===== src/rtl/gpu_mem_pkg.sv =====
// Shared types and constants for the GPU main-memory arbiter.
//   arb_state_e : arbiter FSM states
//   arb_cmd_t   : command latched from the winning master at grant time
//   DEFAULT_TIMEOUT_DATA : read data returned when DRAM never answers
package gpu_mem_pkg;

    // Field widths of the latched command; widen these together with the
    // arbiter's ADDR_WIDTH / DATA_WIDTH if a wider DRAM port is ever used.
    localparam int CMD_ADDR_W = 32;
    localparam int CMD_DATA_W = 32;

    localparam logic [31:0] DEFAULT_TIMEOUT_DATA = 32'hDEAD_BEEF;

    typedef enum logic [1:0] {
        IDLE,
        ISSUE,
        WAIT_RESP
    } arb_state_e;

    typedef struct packed {
        logic                  we;
        logic [CMD_ADDR_W-1:0] addr;
        logic [CMD_DATA_W-1:0] wdata;
    } arb_cmd_t;

endpackage


===== src/rtl/rr_pick.sv =====
// Combinational round-robin picker.
//   req        : request vector, one bit per master
//   last_grant : index of the previously granted master
//   win_onehot : one-hot winner (all zero when no request)
//   win_idx    : index of the winner (0 when no request)
// The search starts at last_grant+1 and wraps modulo NUM_MASTERS, so the
// previous winner has the lowest priority.
module rr_pick #(
    parameter  int NUM_MASTERS = 3,
    localparam int IW          = (NUM_MASTERS > 1) ? $clog2(NUM_MASTERS) : 1
) (
    input  logic [NUM_MASTERS-1:0] req,
    input  logic [IW-1:0]          last_grant,
    output logic [NUM_MASTERS-1:0] win_onehot,
    output logic [IW-1:0]          win_idx
);

    logic found;
    int   cand;

    always_comb begin
        win_onehot = '0;
        win_idx    = '0;
        found      = 1'b0;
        cand       = 0;
        for (int i = 1; i <= NUM_MASTERS; i++) begin
            cand = (int'(last_grant) + i) % NUM_MASTERS;
            if (!found && req[cand]) begin
                found            = 1'b1;
                win_onehot[cand] = 1'b1;
                win_idx          = IW'(cand);
            end
        end
    end

endmodule


===== src/rtl/dram_arbiter.sv =====
// Round-robin arbiter sharing the single DRAM port between GPU masters
// (0 = vertex fetch, 1 = shader core, 2 = framebuffer). One transaction is
// outstanding at a time; reads that never get a response are aborted after
// TIMEOUT cycles and complete with TIMEOUT_DATA and an error pulse.
//   Master side : i_m_req/we/addr/wdata in; o_m_gnt (comb), o_m_done,
//                 o_m_err, o_m_rdata (registered) out
//   DRAM side   : o_dram_req/we/addr/wdata out; i_dram_ready,
//                 i_dram_rvalid, i_dram_rdata in
//   o_busy      : high whenever the FSM is not IDLE
//
// state     | meaning
// ----------+-----------------------------------------------------------
// IDLE      | arbitrating; grant pulses combinationally to the winner
// ISSUE     | command on the DRAM pins, held until i_dram_ready
// WAIT_RESP | read accepted, waiting for i_dram_rvalid or the timeout
module dram_arbiter
    import gpu_mem_pkg::*;
#(
    parameter int                    NUM_MASTERS  = 3,
    parameter int                    ADDR_WIDTH   = CMD_ADDR_W,
    parameter int                    DATA_WIDTH   = CMD_DATA_W,
    parameter int                    TIMEOUT      = 255,
    parameter logic [DATA_WIDTH-1:0] TIMEOUT_DATA = DATA_WIDTH'(DEFAULT_TIMEOUT_DATA)
) (
    input  logic                                  clk,
    input  logic                                  rst,
    input  logic [NUM_MASTERS-1:0]                i_m_req,
    input  logic [NUM_MASTERS-1:0]                i_m_we,
    input  logic [NUM_MASTERS-1:0][ADDR_WIDTH-1:0] i_m_addr,
    input  logic [NUM_MASTERS-1:0][DATA_WIDTH-1:0] i_m_wdata,
    output logic [NUM_MASTERS-1:0]                o_m_gnt,
    output logic [NUM_MASTERS-1:0]                o_m_done,
    output logic [DATA_WIDTH-1:0]                 o_m_rdata,
    output logic [NUM_MASTERS-1:0]                o_m_err,
    output logic                                  o_dram_req,
    output logic                                  o_dram_we,
    output logic [ADDR_WIDTH-1:0]                 o_dram_addr,
    output logic [DATA_WIDTH-1:0]                 o_dram_wdata,
    input  logic                                  i_dram_ready,
    input  logic                                  i_dram_rvalid,
    input  logic [DATA_WIDTH-1:0]                 i_dram_rdata,
    output logic                                  o_busy
);

    localparam int IW = (NUM_MASTERS > 1) ? $clog2(NUM_MASTERS) : 1;
    localparam int TW = $clog2(TIMEOUT + 1);

    arb_state_e            state_q, state_d;
    arb_cmd_t              cmd_q;
    logic [IW-1:0]         owner_q;
    logic [IW-1:0]         last_grant_q;
    logic [TW-1:0]         timer_q;

    logic [NUM_MASTERS-1:0] win_onehot;
    logic [IW-1:0]          win_idx;
    logic [NUM_MASTERS-1:0] owner_onehot;

    logic gnt_en, load_cmd, done_set, err_set, rdata_load, timer_clr, timer_inc;

    rr_pick #(.NUM_MASTERS(NUM_MASTERS)) u_pick (
        .req        (i_m_req),
        .last_grant (last_grant_q),
        .win_onehot (win_onehot),
        .win_idx    (win_idx)
    );

    assign owner_onehot = NUM_MASTERS'(1) << owner_q;

    always_comb begin
        state_d    = state_q;
        gnt_en     = 1'b0;
        load_cmd   = 1'b0;
        done_set   = 1'b0;
        err_set    = 1'b0;
        rdata_load = 1'b0;
        timer_clr  = 1'b0;
        timer_inc  = 1'b0;
        o_dram_req = 1'b0;
        case (state_q)
            IDLE: begin
                gnt_en = 1'b1;
                if (|i_m_req) begin
                    load_cmd = 1'b1;
                    state_d  = ISSUE;
                end
            end
            ISSUE: begin
                o_dram_req = 1'b1;
                if (i_dram_ready) begin
                    if (cmd_q.we) begin
                        done_set = 1'b1;
                        state_d  = IDLE;
                    end else begin
                        timer_clr = 1'b1;
                        state_d   = WAIT_RESP;
                    end
                end
            end
            WAIT_RESP: begin
                // rvalid takes precedence over a timeout in the same cycle
                if (i_dram_rvalid) begin
                    done_set   = 1'b1;
                    rdata_load = 1'b1;
                    state_d    = IDLE;
                end else if (timer_q == TW'(TIMEOUT - 1)) begin
                    done_set   = 1'b1;
                    err_set    = 1'b1;
                    rdata_load = 1'b1;
                    state_d    = IDLE;
                end else begin
                    timer_inc = 1'b1;
                end
            end
            default: state_d = IDLE;
        endcase
    end

    // Gated by rst so the grant is also silent while reset is held.
    assign o_m_gnt      = (gnt_en && !rst) ? win_onehot : '0;
    assign o_busy       = (state_q != IDLE);
    assign o_dram_we    = cmd_q.we;
    assign o_dram_addr  = ADDR_WIDTH'(cmd_q.addr);
    assign o_dram_wdata = DATA_WIDTH'(cmd_q.wdata);

    always_ff @(posedge clk or posedge rst) begin
        if (rst) begin
            state_q      <= IDLE;
            cmd_q        <= '0;
            owner_q      <= '0;
            last_grant_q <= IW'(NUM_MASTERS - 1);
            timer_q      <= '0;
            o_m_done     <= '0;
            o_m_err      <= '0;
            o_m_rdata    <= '0;
        end else begin
            state_q  <= state_d;
            o_m_done <= done_set ? owner_onehot : '0;
            o_m_err  <= err_set ? owner_onehot : '0;
            if (load_cmd) begin
                cmd_q.we     <= i_m_we[win_idx];
                cmd_q.addr   <= CMD_ADDR_W'(i_m_addr[win_idx]);
                cmd_q.wdata  <= CMD_DATA_W'(i_m_wdata[win_idx]);
                owner_q      <= win_idx;
                last_grant_q <= win_idx;
            end
            if (timer_clr) begin
                timer_q <= '0;
            end else if (timer_inc) begin
                timer_q <= timer_q + TW'(1);
            end
            if (rdata_load) begin
                o_m_rdata <= err_set ? TIMEOUT_DATA : i_dram_rdata;
            end
        end
    end

endmodule


===== config.mk =====
export PLATFORM = asap7
export DESIGN_NAME = dram_arbiter
export DESIGN_NICKNAME = d
export VERILOG_FILES = /design/src/rtl/gpu_mem_pkg.sv /design/src/rtl/rr_pick.sv /design/src/rtl/dram_arbiter.sv
export SDC_FILE = /design/constraint.sdc
export NUM_CORES = 1
export LEC_CHECK = 0
export BUFFER_PORTS_ARGS = -buffer_cell BUFx2_ASAP7_75t_R
export CORE_MARGIN = 1
export CORE_UTILIZATION = 40
export CORNER = WC
export DETAILED_ROUTE_END_ITERATION = 10
export PLACE_DENSITY = 0.74
export REMOVE_ABC_BUFFERS = 1
export SLEW_MARGIN = 20
export SYNTH_ARGS = -nofsm -noshare
export SYNTH_HDL_FRONTEND = slang
export SYNTH_SLANG_ARGS = --single-unit
export TNS_END_PERCENT = 10

===== constraint.sdc =====
# times in ps, capacitances in fF
create_clock -name clk -period 1800 [get_ports clk]
set_input_delay 450 -clock clk [delete_from_list [all_inputs] [get_ports clk]]
set_output_delay 450 -clock clk [all_outputs]
set_load 2 [all_outputs]

== Yosys cells after proc, flatten, opt, wreduce, memory -nomap -nowiden ==
Cells that the tools add are included.
Word-level totals
  register bits: 117
  word-level logic and storage cells: 106
  input bits: 234
  output and inout bits: 108
Operators by class
  add/sub/neg operators: 4
  order comparisons: 7
  shift-type cells: 1
  divide/modulo/power cells: 3
  reduce and logical (&&, ||, !) cells: 14
  bitwise gates (word level): 2
  equality and inequality tests: 6
  muxes and demuxes: 59
Operators by type and width (count)
  32-bit binary-select mux with 2-bit select: 2
  32-bit by 1-bit greater-or-equal comparator with 1-bit output, second input constant: 3
  32-bit by 4-bit less-than comparator with 1-bit output, second input constant: 3
  32-bit by 3-bit modulo with 32-bit output, second input constant: 3
  32-bit two-way mux: 3
  1-bit two-way mux: 29
  3-bit two-way mux: 6
  2-bit two-way mux: 8
  8-bit two-way mux: 2
  8-bit by 1-bit adder with 8-bit output, second input constant: 1
  1-bit binary-select mux with 2-bit select: 4
  8-bit equality test, second input constant: 1
  2-bit by 2-bit adder with 3-bit output, second input constant: 2
  1-bit demux with 2-bit select: 3
  1-bit logical AND: 6
  3-bit OR: 2
  2-bit one-hot mux with 3 select lines: 1
  2-bit inequality test, second input constant: 2
  2-bit nonzero test: 2
  2-bit by 1-bit adder with 3-bit output, second input constant: 1
  1-bit zero test: 3
  2-bit by 3-bit less-than comparator with 1-bit output, second input constant: 1
  3-bit inequality test, second input constant: 1
  3-bit AND reduction: 1
  other kinds (6): 6

== Depth between registers and ports, before layout ==
Gate-level depths: netlist of run 1.
  word-level depth: 14
  mapped depth: 8

== By module ==
A second synthesis of run 1 with hierarchy kept.
Second synthesis, totals
  cells, all modules: 675
  area, all modules: 94.085 um2
By module, submodules not included
  dram_arbiter: seq. area each 43.973 um2, area each 92.685 um2, times used 1, cells each 660
  rr_pick: seq. area each 0.000 um2, area each 1.400 um2, times used 1, cells each 15

== Worst setup path after synthesis of run 1 ==
OpenSTA, ideal clock, no wires.
  path kind: input -> output
  start: in rst
  end: out o_m_gnt[2]
  path buffers: 0
  path slack: 181.7 ps
  data required time: 1350.0 ps
  stages on the path: 2
  arrival time: 1168.3 ps
  cells stage by stage: INVx1 > AND4x1
On the way
  cells in the longest elaborated chain, start to end: 3
Ends and longest elaborated chain
  start, declared: RTL line dram_arbiter.sv:26  | input logic rst,
  1-bit zero test (no line)
  1-bit logical AND: RTL line dram_arbiter.sv:119  | assign o_m_gnt = (gnt_en && !rst) ? win_onehot : '0;
  3-bit two-way mux: RTL line dram_arbiter.sv:119
  end, declared: RTL line dram_arbiter.sv:31  | output logic [NUM_MASTERS-1:0] o_m_gnt,
Every way passes these cells.

== Final worst setup path of run 1 ==
  start: in i_m_req[1]
  end: out o_m_gnt[2]
On the way
  cells in the longest elaborated chain, start to end: 11
Ends and longest elaborated chain
  start, declared: RTL line dram_arbiter.sv:27  | input logic [NUM_MASTERS-1:0] i_m_req,
  1-bit binary-select mux with 2-bit select: RTL line rr_pick.sv:28  | if (!found && req[cand]) begin
  1-bit two-way mux (not written as such) (2 in series): RTL line rr_pick.sv:28
  1-bit two-way mux: RTL line rr_pick.sv:28
  1-bit zero test: RTL line rr_pick.sv:28
  1-bit logical AND: RTL line rr_pick.sv:28
  1-bit two-way mux: RTL line rr_pick.sv:28
  1-bit zero test: RTL line rr_pick.sv:28
  1-bit logical AND: RTL line rr_pick.sv:28
  3-bit two-way mux *: RTL line rr_pick.sv:28
  3-bit two-way mux *: RTL line dram_arbiter.sv:119
Mark *: on every way between the ends. The rest lies on a longest branch, timed or not. The select of a mux whose other input is x is not followed.

==> results.cfg, run 1 <==
[setup_path]
end_kind = output port
crit_fanout = 35
start_kind = input pin
crit_arrival_ps = 942
path_class = in2out
cp.required_ps = 1350

[layout]
nets = 1375
area_delta_synth_final_pct = 35.35
drive_gt1_share_pct = 39.24
antenna_cells_inserted = 0

[cts]
cts_hold_repair.buffers = 0
insertion_delay_ps = 122
root_buffer = BUFx4
cts_resized = 0
cts_tree = built
cts.path.max_buffers = 2
htree_levels = 4
cts.clk_slew.worst_paths_ps = 20
cts_buffers = 17
postCtsSetupRepairBufs = 0
clock-sinks = 116

[worst_hold_path]
hp-class = reg2reg

[routing]
drt_iter0_drc = 319
route.detailed.drc = 0
detail-route-antenna-nets = 0
drt-wirelength-per-cell_um = 2.357
routed_wl_mm = 2.984
viasPerCell = 7.263
first_pass_iters = 4
detailroute.via_count = 9195

[placed_design]
gp_congestion = 0.5821
dpl.hpwl_mm = 2.182
io_buffer_count = 341

[floorplan]
boundaryPins = 342
fp.dieH_um = 17.67
core_sq_um = 240.2
die_w_um = 17.67
num_rows = 57
die_area_sq_um = 312.3
start_util_pct = 40.91

[sta]
fin_hold_ws_ps = 83.07
finalHoldViolCount = 0
setup_tns_ps = 0
tightest_slew_ps = 240.3
rsz0062_at_grt = no
setup_viol = 0
timing.fmax_mhz = 718.3
finalCritPeriodShare_pct = 77.34
min_period_ps = 1392
relSlewSlack_pct = 24.90
skew_ps = 7.358
drv_slew = 0

[global_route]
grt_pass1_vias = 8329
grt_max_degree = 66
gr-usage-all-layers_pct = 11.37
grt_pass1_wl_mm = 4.537
grt_remaining_overflow = 0

[logic_synthesis]
yosysSeqAreaShare_pct = 44.75
ys_ff_latch = 116
ys_types = 33
syn_inst = 723
yosys_warnings = 1
syn_area_sq_um = 98.26
synth_area_per_cell_sq_um = 0.1359

[flow_run]
cap_viol_max_count = 0

[power]
ir_worst_vdd_mv = 0.9097
powerDensity_mw_per_mm2 = 2688
p_leak_nw = 1299

[status]
outcome = complete, no violations
report_power, final:
group	internal, mW	switching, mW
registers	0.0941	0.0127
clock network	0.0437	0.0249
logic	0.0841	0.0967
total	0.222	0.134
worst max-delay path, stage by stage:
cell    delay, ps
BUFx3          63
INVx1          45
OA21x2        107
OA21x2        148
AND4x1         66
BUFx2          34
registers in the layout (all words and copies together) (netlist names):
| signal | cells |
|---|---|
| o_m_done | 3 |
| state_q | 2 |
| o_m_rdata | 32 |
| owner_q | 2 |
| o_dram_addr | 32 |
| o_m_err | 3 |
| o_dram_we | 1 |
| o_dram_wdata | 32 |
| last_grant_q | 1 |
| timer_q | 8 |
cells in the final DEF, fill, tap and decap left out, drive strengths merged, types with 14 or more instances in the layout:
cell,netlist,routed
AND3,14,14
AO21,135,135
TIEHI,1,116
DFFASRHQN,116,116
AOI22,24,24
BUF,76,385
AO221,31,31
AND5,34,34
INV,138,143
OA211,35,35
AND4,65,65
cell type report:
class	count	area, sq um
multi-input cells	392	41.76
well taps	114	3.324
tie cells	116	5.074
flip-flops and latches	116	43.97
fillers	1306	107.2
clock buffers	25	4.782
inverters	138	6.094
clock inverters	5	0.4374
repair buffers	360	27.54
final timing paths:
path,start,endpoint,slack [ps],cells past startpoint
max in group asynchronous,rst,last_grant_q[1],1150,3
min in group asynchronous,rst,o_dram_addr[29],368,2
worst max register to register,owner_q[0],o_dram_addr[3],1105,6
worst min register to register,o_m_rdata[0],o_m_rdata[0],83,1
worst max-delay path,i_m_req[1],o_m_gnt[2],408,6
worst min-delay path,o_m_rdata[0],o_m_rdata[0],83,1
routing by layer:
layer  wire length [um]  up-vias  GRT usage (%)
M5                  176        0          4.387
M1                    -     3324              -
M3                 1261      943          19.40
M4                  564      186          7.641
M7                    0        -              0
M2                  981     4742          25.38
M6                    0        0              0
cell families after synthesis:
family                    after synthesis  share of synthesized area [%]
other                                   1                        0.04452
and+or+nand+nor                       144                          15.12
xor gates and xnor gates                2                         0.3265
DFF                                   116                          44.75
AOI/OAI and AO/OA                     246                          27.02
buffers and inverters                 214                          12.73
cells in the mapped netlist:
cell type,instances,share of area (%)
TIEHIx1,1,0.045
OR3x1,8,0.71
BUFx12f,3,0.80
BUFx3,14,1.2
AO21x1,135,12
OR2x2,2,0.18
BUFx2,57,4.2
NOR2x1,2,0.18
NAND3x1,1,0.16
DFFASRHQNx1,116,45
INVx2,1,0.059
OAI21x1,6,0.71
AND2x4,1,0.15
AND4x1,65,6.8
AOI22x1,24,3.6
AND5x1,34,4.0
AOI21x1,1,0.12
AND3x1,11,0.98
AO221x1,31,4.6
AND3x2,3,0.31
XOR2x2,2,0.33
OAI22x1,1,0.15
OR5x1,2,0.24
OA21x2,4,0.42
OA211x2,35,4.2
INVx1,137,6.1
AND2x2,5,0.45
AO22x2,6,0.89
NOR3x1,1,0.16
OR4x1,1,0.10
AO22x1,3,0.40
BUFx6f,2,0.30
NAND2x1,8,0.71
per-stage QoR:
| stage | util, % | cells | setup WS [ps] | cell area (sq um) | power, mW |
|---|---|---|---|---|---|
| after floorplan | - | 762 | 181.7 | 96.83 | 0.2273 |
| after global placement | 52.47 | 1228 | 421.9 | 126.0 | 0.2808 |
| after detailed placement | 52.47 | 1228 | 419.1 | 126.0 | 0.2825 |
| after CTS | 54.64 | 1258 | 420.9 | 131.2 | 0.3509 |
| after global routing | 55.37 | 1266 | 392.5 | 133.0 | 0.3702 |
| final | 55.37 | 1266 | 407.8 | 133.0 | 0.3575 |
Power figures use the tool's default switching activity.
==> run 2, diff against run 1 <==
--- a/config.mk
+++ b/config.mk
@@ -10,7 +10,7 @@
 export CORE_UTILIZATION = 40
 export CORNER = WC
 export DETAILED_ROUTE_END_ITERATION = 10
-export PLACE_DENSITY = 0.74
+export PLACE_DENSITY = 0.77
 export REMOVE_ABC_BUFFERS = 1
 export SLEW_MARGIN = 20
 export SYNTH_ARGS = -nofsm -noshare
==> constraint.sdc (replaced) <==
# times in ps, capacitances in fF
create_clock -name clk -period 1270 [get_ports clk]
set_input_delay 317.5 -clock clk [delete_from_list [all_inputs] [get_ports clk]]
set_output_delay 317.5 -clock clk [all_outputs]
set_load 2 [all_outputs]
==> run 2 against run 1 <==
First-iteration DRC count is 16% lower. Setup slack worse by 150 ps. Clock skew is 1.4 ps higher.
==> results.cfg, run 2 (synthesis gave the netlist of run 1 again) <==
[floorplan]
fp.dieH_um = 17.67
core_sq_um = 240.2
start_util_pct = 40.91
boundaryPins = 342
die_w_um = 17.67
die_area_sq_um = 312.3
num_rows = 57

[layout]
nets = 1378
layout_common_cells = BUFx2 (348), INVx1 (136), AO21x1 (133)
ff_latch_area_sq_um = 43.97
fin_util_pct = 55.78
area_delta_synth_final_pct = 36.36
design_area_sq_um = 134.0
fill_cells = 1274
antenna_cells_inserted = 0
drive_gt1_share_pct = 39.50
multi_input_area_sq_um = 41.76
layout_commonest_cell = BUFx2

[sta]
min_period_ps = 1012
timing.fmax_mhz = 987.8
tightest_slew_ps = 243.0
rsz0062_at_grt = no
finalCritPeriodShare_pct = 79.71
finalHoldViolCount = 0
setup_viol = 0
skew_ps = 8.740
drv_slew = 0
relSlewSlack_pct = 24.06

[cts]
cts.path.max_buffers = 2
cts_tree = built
cts_buffers = 17
htree_levels = 4
clock-sinks = 116
postCtsSetupRepairBufs = 0
cts.clk_slew.worst_paths_ps = 22
cts_resized = 0
insertion_delay_ps = 123
cts_hold_repair.buffers = 0
root_buffer = BUFx4

[power]
pwr-share-clk_pct = 19.3
powerDensity_mw_per_mm2 = 3761
switching_share_pct = 38.78
intPower_mw = 0.3071
ir_worst_vdd_mv = 1.562
p_sw_mw = 0.1954
pwr-share-seq_pct = 30.0
total_power_mw = 0.5038
combPwrFrac_pct = 50.7
p_leak_nw = 1306

[setup_path]
start_kind = input pin
crit_arrival_ps = 695
end_kind = output port
crit_fanout = 35
slowest_stage = OA21x2
crit_top_cell = OA21x2
reg2reg_slack_ps = 547
slowest_delay_ps = 110
crit_chain = BUFx3 -> INVx1 -> OA21x2 -> OA21x2 -> AND4x1 -> BUFx2
path_class = in2out
cp.required_ps = 953

[routing]
route.detailed.drc = 0
viasPerCell = 7.290
detail-route-antenna-nets = 0
drt-wirelength-per-cell_um = 2.338
first_pass_iters = 6
detailroute.via_count = 9265
drt_iter0_drc = 267
routed_wl_mm = 2.971

[worst_hold_path]
hp-class = reg2reg

[global_route]
grt_pass1_wl_mm = 4.424
grt_remaining_overflow = 0
gr-usage-all-layers_pct = 10.99
grt_pass1_vias = 8171
grt_max_degree = 72

[placed_design]
io_buffer_count = 341
dpl.hpwl_mm = 2.180
post_dp_cell_area_sq_um = 126.0
gp_congestion = 0.5874

[flow_run]
cap_viol_max_count = 0

[status]
outcome = complete, no violations
run 2: cell types whose count changed in the layout (fill, tap and decap cells not counted), moves of 2 or more:
cell / previous run / this run
BUFx12f: 2 / 7
BUFx3: 3 / 5
BUFx5: 2 / 0
BUFx10: 26 / 19
INVx4: 2 / 5
INVx6: 0 / 4
run 2: worst max-delay path: cells and delay by family:
| kind | cells | cell delay (ps) |
|---|---|---|
| simple gates | 1 | 46 |
| buf+inv | 3 | 137 |
| compound gates | 2 | 177 |
run 2: metrics by stage:
step | hold WS (ps) | setup slack, ps | instances | TNS, ps
finish | 82.42 | 257.7 | 1271 | 0
global route | 85.77 | 250.5 | 1271 | 0
CTS | 82.96 | 264.8 | 1261 | 0
detailed placement | 83.17 | 265.6 | 1229 | 0
global placement | 82.37 | 273.8 | 1229 | 0
floorplan | 80.31 | -83.28 | 762 | -241.7
run 2: final timing paths:
| path | cells past startpoint | end | startpoint |
|---|---|---|---|
| min in group asynchronous | 2 | o_dram_addr[17] | rst |
| max in group asynchronous | 6 | o_dram_wdata[7] | rst |
| worst min-delay path | 1 | o_m_rdata[16] | o_m_rdata[16] |
| worst max register to register | 6 | o_dram_wdata[28] | owner_q[0] |
| worst min register to register | 1 | o_m_rdata[16] | o_m_rdata[16] |
| worst max-delay path | 6 | o_m_gnt[2] | i_m_req[1] |
run 2: power groups by stage:
stage / sequential [mW] / clock [mW] / combinational [mW]
after floorplan: 0.151 / 0 / 0.171
after global placement: 0.152 / 0 / 0.245
after detailed placement: 0.153 / 0 / 0.246
after CTS: 0.151 / 0.0976 / 0.247
after global routing: 0.153 / 0.101 / 0.267
final: 0.151 / 0.0974 / 0.255
run 2: per-layer routing:
metal	vias to the layer above	part of all wire, %	GRT usage [%]	wire [um]
M7	-	0	0	0
M6	0	0	0	0
M5	4	5.4	4.120	159
M4	166	18	7.137	527
M3	908	43	19.72	1291
M2	4855	33	23.69	992
M1	3332	-	-	-
run 2: cell type report:
type	instances	area share, %
Timing Repair Buffer	363	21.13
Clock buffer	21	3.080
Inverter	138	4.549
Tap cell	114	2.481
Sequential cell	116	32.82
Multi-Input combinational cell	392	31.17
Tie cell	116	3.787
Clock inverter	11	0.9794
==> run 3, diff against run 2 <==
--- a/config.mk
+++ b/config.mk
@@ -10,7 +10,7 @@
 export CORE_UTILIZATION = 40
 export CORNER = WC
 export DETAILED_ROUTE_END_ITERATION = 10
-export PLACE_DENSITY = 0.77
+export PLACE_DENSITY = 0.74
 export REMOVE_ABC_BUFFERS = 1
 export SLEW_MARGIN = 20
 export SYNTH_ARGS = -nofsm -noshare
==> constraint.sdc (replaced) <==
# times in ps, capacitances in fF
create_clock -name clk -period 949 [get_ports clk]
set_input_delay 237.25 -clock clk [delete_from_list [all_inputs] [get_ports clk]]
set_output_delay 237.25 -clock clk [all_outputs]
set_load 2 [all_outputs]
==> run 3 against run 2 <==
Core utilization down 0.47 points. Clock skew shrank 1.2 ps. Non-clock buffer count down 3. Final cell count is 0.39% lower. Design area is 0.84% lower. Critical path type unchanged. Critical endpoint unchanged. Largest power group unchanged.
==> results.cfg, run 3 (synthesis gave the netlist of run 1 again) <==
[setup_path]
crit_arrival_ps = 592
slowest_stage = OA21x2
crit_chain = BUFx3 -> INVx1 -> OA21x2 -> OA21x2 -> AND4x1 -> BUFx2
crit_family = compound AO/OA/AOI/OAI gates
crit_fanout = 35
end_kind = output port
path_buf_inv = 3
slowest_delay_ps = 99
crit_top_cell = OA21x2
cp.required_ps = 712
start_kind = input pin
path_class = in2out

[sta]
setup_viol = 0
skew_ps = 7.519
setup_tns_ps = 0
finalHoldViolCount = 0
min_period_ps = 828.8
rsz0062_at_grt = no
relSlewSlack_pct = 22.08
timing.fmax_mhz = 1207
finalCritPeriodShare_pct = 87.33
drv_slew = 0
tightest_slew_ps = 249.3

[cts]
cts_hold_repair.buffers = 0
cts_tree = built
insertion_delay_ps = 121
clock-sinks = 116
root_buffer = BUFx4
htree_levels = 4
cts_buffers = 17
postCtsSetupRepairBufs = 0
cts.path.max_buffers = 2
cts_resized = 0
cts.clk_slew.worst_paths_ps = 20

[routing]
detailroute.via_count = 9209
viasPerCell = 7.274
first_pass_iters = 4
detail-route-antenna-nets = 0
route.detailed.drc = 0
routed_wl_mm = 2.955
drt-wirelength-per-cell_um = 2.334
drt_iter0_drc = 304

[layout]
layout_common_cells = BUFx2 (349), INVx1 (136), AO21x1 (133)
area_delta_synth_final_pct = 35.21
ff_latch_area_sq_um = 43.97
layout_commonest_cell = BUFx2
instances_no_fill = 1266
nets = 1375
multi_input_area_sq_um = 41.76
drive_gt1_share_pct = 39.24
fill_cells = 1294
antenna_cells_inserted = 0

[global_route]
grt_remaining_overflow = 0
grt_pass1_wl_mm = 4.481
grt_pass1_vias = 8345
gr-usage-all-layers_pct = 11.22
grt_max_degree = 77

[floorplan]
die_w_um = 17.67
die_area_sq_um = 312.3
start_util_pct = 40.91
boundaryPins = 342
fp.dieH_um = 17.67
num_rows = 57
core_sq_um = 240.2

[flow_run]
cap_viol_max_count = 0

[status]
outcome = complete, no violations

[power]
intPower_mw = 0.4167
powerDensity_mw_per_mm2 = 5050
p_sw_mw = 0.2529
ir_worst_vdd_mv = 1.847
pwr-share-seq_pct = 30.2
switching_share_pct = 37.69
p_leak_nw = 1286
combPwrFrac_pct = 50.5
pwr-share-clk_pct = 19.3

[placed_design]
placed_cells = 1230
io_buffer_count = 341
gp_congestion = 0.5801
dpl.hpwl_mm = 2.165

[worst_hold_path]
hp-class = reg2reg
-- run 3: changes by cell type in the layout (fill, tap and decap cells not counted), moves of 3 or more --
cell	before	now
BUFx5	0	4
INVx4	5	2
INVx6	4	0
BUFx10	19	23
BUFx3	5	2
BUFx12f	7	0
-- run 3: final cells by class --
cell class,count,share of cell area [%]
Sequential cell,116,33.10
Clock inverter,5,0.3292
Multi-Input combinational cell,392,31.43
Tie cell,116,3.819
Clock buffer,25,3.600
Inverter,138,4.587
Timing Repair Buffer,360,20.63
Tap cell,114,2.502
-- run 3: power by group through the flow --
stage | logic (mW) | clock network (mW) | registers [mW]
after global routing | 0.355 | 0.135 | 0.205
after floorplan | 0.228 | 0 | 0.202
after global placement | 0.328 | 0 | 0.203
final | 0.339 | 0.130 | 0.202
after detailed placement | 0.330 | 0 | 0.205
after CTS | 0.331 | 0.131 | 0.203
-- run 3: worst paths after layout --
kind,startpoint,to,slack [ps],depth (start not counted)
min reg2reg,o_m_rdata[19],o_m_rdata[19],82,1
max,i_m_req[1],o_m_gnt[2],120,6
min in group asynchronous,rst,o_dram_wdata[1],153,2
max reg2reg,owner_q[0],o_dram_wdata[14],275,6
min,o_m_rdata[19],o_m_rdata[19],82,1
max in group asynchronous,rst,last_grant_q[1],509,5
-- run 3: metrics by stage --
stage | util (%) | power (mW) | hold WS (ps) | setup slack (ps) | area (sq um)
floorplan | - | 0.4304 | 80.31 | -243.8 | 96.83
global placement | 52.56 | 0.5319 | 82.28 | 121.7 | 126.2
detailed placement | 52.56 | 0.5347 | 82.90 | 125.5 | 126.2
CTS | 54.73 | 0.6644 | 83.05 | 121.2 | 131.5
global route | 55.31 | 0.6951 | 84.39 | 104.9 | 132.9
finish | 55.31 | 0.6709 | 82.15 | 120.2 | 132.9
-- run 3: worst reg2reg max path, delay by kind of cell, from the launching register on --
kind | cells | stage delay, ps
flops | 1 | 128
simple gates | 3 | 230
buf+inv | 2 | 231
compound gates | 1 | 50
-- run 3: metal layers --
layer,GRT usage [%],share of wire (%),wire (um)
M6,0,0,0
M7,0,0,0
M2,24.34,33,979
M4,7.506,18,537
M3,19.36,42,1248
M5,4.845,6.4,190
